## config.mk

```make
export PLATFORM = ihp-sg13g2
export DESIGN_NAME = param_register
export DESIGN_NICKNAME = d
export VERILOG_FILES = /design/src/rtl/param_register.sv
export SDC_FILE = /design/constraint.sdc
export NUM_CORES = 1
export LEC_CHECK = 0
export ABC_CLOCK_PERIOD_IN_PS = 1400
export BUFFER_PORTS_ARGS = -buffer_cell sg13g2_buf_2
export CAP_MARGIN = 0
export CORE_AREA = 20 20 83 86
export CTS_BUF_LIST = sg13g2_buf_8
export CTS_CLUSTER_DIAMETER = 50
export DETAILED_ROUTE_END_ITERATION = 16
export DIE_AREA = 0 0 103 106
export PLACE_DENSITY_LB_ADDON = 0.2
export SYNTH_ARGS = -nofsm -noshare
export SYNTH_HDL_FRONTEND = slang
export SYNTH_SLANG_ARGS = --single-unit
```

## constraint.sdc

```tcl
create_clock -name clk -period 1.4 [get_ports clk]
set_input_delay 0.07 -clock clk [delete_from_list [all_inputs] [get_ports clk]]
set_output_delay 0.07 -clock clk [all_outputs]
set_load 0.02 [all_outputs]
```

## src/rtl/param_register.sv

```systemverilog
// General-purpose holding register with load enable, synchronous clear,
// per-bit write mask, last-distinct-value history, change flag and even parity.
module param_register #(
  parameter int              SIZE        = 4,
  parameter logic [SIZE-1:0] RESET_VALUE = {SIZE{1'b0}},
  parameter bit              USE_MASK    = 1'b1
) (
  input  logic            clk,
  input  logic            rst_n,
  input  logic            en,
  input  logic            clr,
  input  logic [SIZE-1:0] wmask,
  input  logic [SIZE-1:0] d,
  output logic [SIZE-1:0] q,
  output logic [SIZE-1:0] q_prev,
  output logic            changed,
  output logic            parity
);

  function automatic logic even_parity(input logic [SIZE-1:0] v);
    return ^v;
  endfunction

  logic [SIZE-1:0] q_q, q_d;
  logic [SIZE-1:0] prev_q, prev_d;
  logic            changed_q, changed_d;

  // Next-state selection: clear beats load, load beats hold.
  always_comb begin
    q_d = q_q;
    if (clr) begin
      q_d = RESET_VALUE;
    end else if (en) begin
      // AND-OR merge keeps unknown data on unwritten bits out of q.
      if (USE_MASK) begin
        q_d = (d & wmask) | (q_q & ~wmask);
      end else begin
        q_d = d;
      end
    end else begin
      q_d = q_q;
    end
  end

  // History only advances when q actually takes a new value.
  always_comb begin
    changed_d = (q_d != q_q);
    prev_d    = prev_q;
    if (changed_d) begin
      prev_d = q_q;
    end else begin
      prev_d = prev_q;
    end
  end

  // State registers with asynchronous reset.
  always_ff @(posedge clk or negedge rst_n) begin
    if (!rst_n) begin
      q_q       <= RESET_VALUE;
      prev_q    <= RESET_VALUE;
      changed_q <= 1'b0;
    end else begin
      q_q       <= q_d;
      prev_q    <= prev_d;
      changed_q <= changed_d;
    end
  end

  assign q       = q_q;
  assign q_prev  = prev_q;
  assign changed = changed_q;
  assign parity  = even_parity(q_q);

endmodule

```

==> qor.yml, run 1 <==
timing:
  tightest_slew_ps: 301
  final-max-slew-violation-count: 0
  fin_skew_ps: 1.11
  period_minus_slack_ps: 1150
  drv_fanout: 0
  hold_viol: 0
  fin_crit_sh_pct: 81.8
  rsz0062_at_grt: "false"
  fmax_ghz: 0.873
  finalSetupViolCount: 0
  final.setup.tns_ps: 0
  slew_headroom_pct: 88.0
critical_path:
  worstPathMaxFanout: 7
  crit_end: "q_prev[1]"
  critPathMaxStageDelay_ps: 300
  worstPathCellList: "nor2b_1 -> a22oi_1 -> a21oi_1 -> nor4_2 -> mux2_1"
  r2r-end: "q_prev[1]"
  r2r_setup_slack_ps: 250
  r2r_cells: 5
  critPathLaunchType: "flop"
  end_kind: "flop"
  worst-setup-path-type: "flop to flop"
  cp-startpoint: "q[1]"
  critPathSlowestCell: "nor4_2"
  reg2reg_from: "q[1]"
  cp.required_ps: 1410
  cp.arrival_ps: 1150
final_layout:
  drive_gt1_share_pct: 35.1
  diodes: 0
  nFillCells: 258
  nets: 87
  synthToLayoutAreaGrowth_pct: 31.3
routing:
  drt_iter0_drc: 22
  wirelength_microns: 1920
  routed_via_density: 5.72
  wl_per_cell_microns: 26.0
  vias: 423
  dr.pass1.iters: 2
  post-route-drc-count: 0
  antenna_left: 0
floorplanning:
  nWellTaps: 0
  boundaryPins: 22
  die_y_microns: 106
  die_w_microns: 103
  die_area_sq_mm: 0.0109
  core_sq_mm: 0.00377
  row_count: 16
  start_util_pct: 23.2
clocking:
  clk_latency_ps: 120
  clk_pin_slew_worst_paths_ps: 20
  cts_tree: "done"
  postCtsHoldBufs: 0
  htreeDepth: 1
  cts.sinks: 9
  cts_buffers: 3
  cts_resized: 0
  cts_setup_buffers: 0
  clk_path_buf_depth: 2
  root_buffer: "buf_8"
grt:
  grt_pass1_vias: 484
  grt_pass1_wl_microns: 3260
  antenna_found_initial: 0
  grt_use_metal4_pct: 0
  busiest_layer: "Metal2"
  grt_use_total_pct: 2.83
  grt_start_max_net_pins: 9
  grt_use_metal3_pct: 5.10
  grt-ovfl-total: 0
  grtUsagemetal2_pct: 6.39
place:
  gp_congestion: 0.543
  dp_hpwl_microns: 1580
  io_buffers: 21
logic_synthesis:
  syn_nets: 60
  yosys_warnings: 1
  syn_area_sq_um: 875
  ys_types: 17
  synth-seq-cells: 9
  avgSynthCellArea_sq_um: 18.2
  synth_top_area_share_pct: 50.4
  yosys.area.top_type: "dfrbpq_1"
  synth_cells: 48
  synth_top_cells_by_area: "dfrbpq_1, mux2_1, nor2b_1"
  ys_seq_area_share_pct: 50.4
pwr:
  power_w: 0.000715
  p_per_area_mw_per_mm2: 623
  leakage_nw: 169
  ir_drop_mv: 0.617
run:
  maxCapViolCount: 0
min_path:
  min_path_type: "input port to flop"
outcome:
  status: "finished clean"
-- worst min path at each step --
stage	from	end	slack (ps)	cells past startpoint
finish	clr	q[0]	120	2
detailed placement	clr	q[0]	240	2
floorplan	clr	q[2]	120	1
global route	clr	q[0]	130	2
global placement	clr	q[0]	240	2
CTS	clr	q[0]	110	2
-- layer usage --
metal,vias to the layer above,wire [microns]
Metal1,230,-
Metal2,191,882
Metal3,2,1040
Metal4,0,2
Metal5,-,0
-- stage by stage --
step,instance area (sq um),hold slack [ps],util (%),std cells,setup WS (ps)
after floorplan,875,123,-,48,321
final,1150,116,30.4,74,255
after CTS,1150,112,30.4,74,223
after global routing,1150,128,30.4,74,134
after global placement,1070,244,28.4,70,235
after detailed placement,1070,244,28.4,70,231
-- cell families after synthesis --
kind of cell,after synthesis,synth area share (%)
compound gates,5,5.59
xor+xnor,3,4.98
buf+inv,3,1.87
flops,9,50.4
mux,6,12.7
simple gates,22,24.5
-- cells in the final DEF (no fill, tap or decap), drive strengths merged --
cell / instances
a21oi: 3
a22oi: 2
and2: 2
buf: 25
dfrbpq: 9
inv: 4
mux2: 6
nand2: 4
nand3: 3
nand4: 2
nor2b: 7
nor3: 1
nor4: 2
or3: 1
xnor2: 2
xor2: 1
-- synth_stat cells, drive strengths merged --
library cell,n
or3,1
inv,3
nand4,2
nor4,2
xor2,1
a21oi,3
nand3,3
nand2,4
nor3,1
a22oi,2
dfrbpq,9
mux2,6
xnor2,2
nor2b,7
and2,2
-- cell type report --
class / count / area, sq um / share of cell area, %
Sequential cell: 9 / 441 / 38.4
Multi-Input combinational cell: 36 / 417 / 36.3
Timing Repair Buffer: 22 / 198 / 17.2
Clock buffer: 3 / 70.8 / 6.16
Inverter: 3 / 16.3 / 1.42
Clock inverter: 1 / 5.44 / 0.474
-- report_power, final --
part           switching (W)  internal (W)
registers          0.0000106      0.000377
clock network      0.0000681      0.000160
logic              0.0000481     0.0000513
-- sequential cells by signal, indices dropped and copies added (netlist names) --
signal / cells
changed: 1
q: 4
q_prev: 4
-- critical path, delay by kind of cell (launching register included) --
kind,cells,cell delay (ps)
AOI/OAI and AO/OA,2,180
and+or+nand+nor,2,360
DFF,1,250
muxes,1,220
Note: power is estimated with default switching activity, not from simulation.
==> run 2, diff against run 1 <==
Settings changed: ABC_AREA from default to 1, ABC_CLOCK_PERIOD_IN_PS 1400 to 1000.
Clock period 1.4 ns to 1 ns, I/O delays scaled along.
==> qor.yml, run 2 <==
logic_synthesis:
  avgSynthCellArea_sq_um: 14.3
  yosys.area.top_type: "dfrbpq_1"
  synth_top_area_share_pct: 46.6
  syn_area_sq_um: 945
  synth_ff_type: "dfrbpq_1"
  synth-seq-cells: 9
  synth_cells: 66
  syn_nets: 78
  yosys_warnings: 1
  synth_most_common_cell: "nand2_1"
  ys_top_cells_by_count: "nand2_1, nand2_2, dfrbpq_1"
  ys_types: 13
  synth_top_cells_by_area: "dfrbpq_1, nand2_2, nand2_1"
  ys_seq_area_share_pct: 46.6
grt:
  grt-ovfl-total: 0
  grt_start_max_net_pins: 9
  grt_use_total_pct: 2.67
  grt_pass1_wl_microns: 3100
  antenna_found_initial: 0
  grt_pass1_vias: 507
timing:
  hold_viol: 0
  finalSetupViolCount: 0
  final.setup.tns_ps: 0
  tightest_slew_ps: 159
  fmax_ghz: 1.17
  drv_fanout: 0
  fin_crit_sh_pct: 85.1
  fin_skew_ps: 0.414
  slew_headroom_pct: 93.7
  period_minus_slack_ps: 851
  hold-worst-slack_ps: 119
  final-max-slew-violation-count: 0
  rsz0062_at_grt: "false"
floorplanning:
  row_count: 16
  boundaryPins: 22
  die_area_sq_mm: 0.0109
  die_y_microns: 106
  start_util_pct: 25.0
  core_sq_mm: 0.00377
  nWellTaps: 0
  die_w_microns: 103
final_layout:
  nFillCells: 258
  final_cell_mix: "buf_2, nand2_1, nand2_2"
  diodes: 0
  drive_gt1_share_pct: 43.5
  synthToLayoutAreaGrowth_pct: 29.0
  nets: 105
  mostFrequentLayoutCell: "buf_2"
routing:
  dr.pass1.iters: 4
  wl_per_cell_microns: 20.9
  routed_via_density: 5.23
  post-route-drc-count: 0
  antenna_left: 0
  wirelength_microns: 1930
  vias: 481
  drt_iter0_drc: 32
run:
  maxCapViolCount: 0
critical_path:
  cp.arrival_ps: 860
  r2r_setup_slack_ps: 150
  worstPathMaxFanout: 5
  critPathLaunchType: "flop"
  r2r-end: "q_prev[1]"
  cp.required_ps: 1010
  worst-setup-path-type: "flop to flop"
  reg2reg_from: "q[3]"
  r2r_cells: 7
  end_kind: "flop"
clocking:
  cts_buffers: 3
  cts.sinks: 9
  clk_pin_slew_worst_paths_ps: 20
  cts_setup_buffers: 0
  clk_path_buf_depth: 2
  postCtsHoldBufs: 0
  clk_latency_ps: 120
  htreeDepth: 1
  cts_tree: "done"
  root_buffer: "buf_8"
  cts_resized: 0
place:
  dp_hpwl_microns: 1620
  io_buffers: 21
  gp_congestion: 0.512
pwr:
  ir_drop_mv: 5.10
  leakage_nw: 166
  p_per_area_mw_per_mm2: 854
min_path:
  min_path_type: "input port to async pin"
outcome:
  status: "finished clean"
-- run 2: cell count changes after synthesis, moves of 3 or more --
cell,before,now
inv_1,3,8
mux2_1,5,0
nor2b_1,7,0
nand3_1,3,7
inv_2,0,3
nand2_1,4,14
nand2_2,0,10
-- run 2: power by group --
| group | internal (W) | switching, W | total, W |
|---|---|---|---|
| Clock | 0.000223 | 0.0000916 | 0.000315 |
| Sequential | 0.000541 | 0.0000180 | 0.000559 |
| Combinational | 0.0000683 | 0.0000989 | 0.000167 |
-- run 2: cell type report --
cell class	instances	area, sq um	area share, %
sequential	9	441	36.2
multi-input combinational	45	428	35.1
timing repair buffer	22	198	16.2
inverter	12	76.2	6.25
clock buffer	3	70.8	5.80
clock inverter	1	5.44	0.446
-- run 2: cells by family after synthesis --
family / share of synthesized area (%)
AO/OA/AOI/OAI: 4.80
XOR/XNOR: 4.61
buffers and inverters: 8.06
AND/OR/NAND/NOR: 35.9
flip-flops: 46.6
-- run 2: per-stage QoR --
step                      worst slack, ps  utilization [%]  power [W]  instance area, sq um  instances
final                                 149             32.3    0.00104                  1220         92
after global routing                 45.5             32.3    0.00108                  1220         92
after CTS                             138             32.3    0.00106                  1220         92
after detailed placement              152             30.3   0.000733                  1140         88
after global placement                167             30.3   0.000734                  1140         88
after floorplan                       194                -   0.000653                   945         66
-- run 2: routing by layer --
metal / wire [microns] / part of all wire (%) / up-vias / track usage (%)
Metal1: - / - / 270 / -
Metal2: 824 / 43 / 205 / 5.98
Metal3: 1070 / 56 / 6 / 4.84
Metal4: 30 / 1.6 / 0 / 0
Metal5: 0 / 0 / - / 0
-- run 2: worst max-delay path by stage --
stage	from	to	slack, ps
5_1_grt	q[0]	q_prev[2]	50
4_1_cts	q[3]	q_prev[0]	140
3_5_place_dp	q[3]	q_prev[0]	150
6_report	q[3]	q_prev[1]	150
2_1_floorplan	q[3]	q_prev[3]	190
3_3_place_gp	q[3]	q_prev[3]	170
-- run 2: worst max-delay path, stage by stage (launching register included) --
cell and delay, ps:
dfrbpq_1 240, inv_1 70, nand4_1 70, nand2_2 50, nor2_2 120, nand2_2 100
nand2_1 50, nand2_1 40
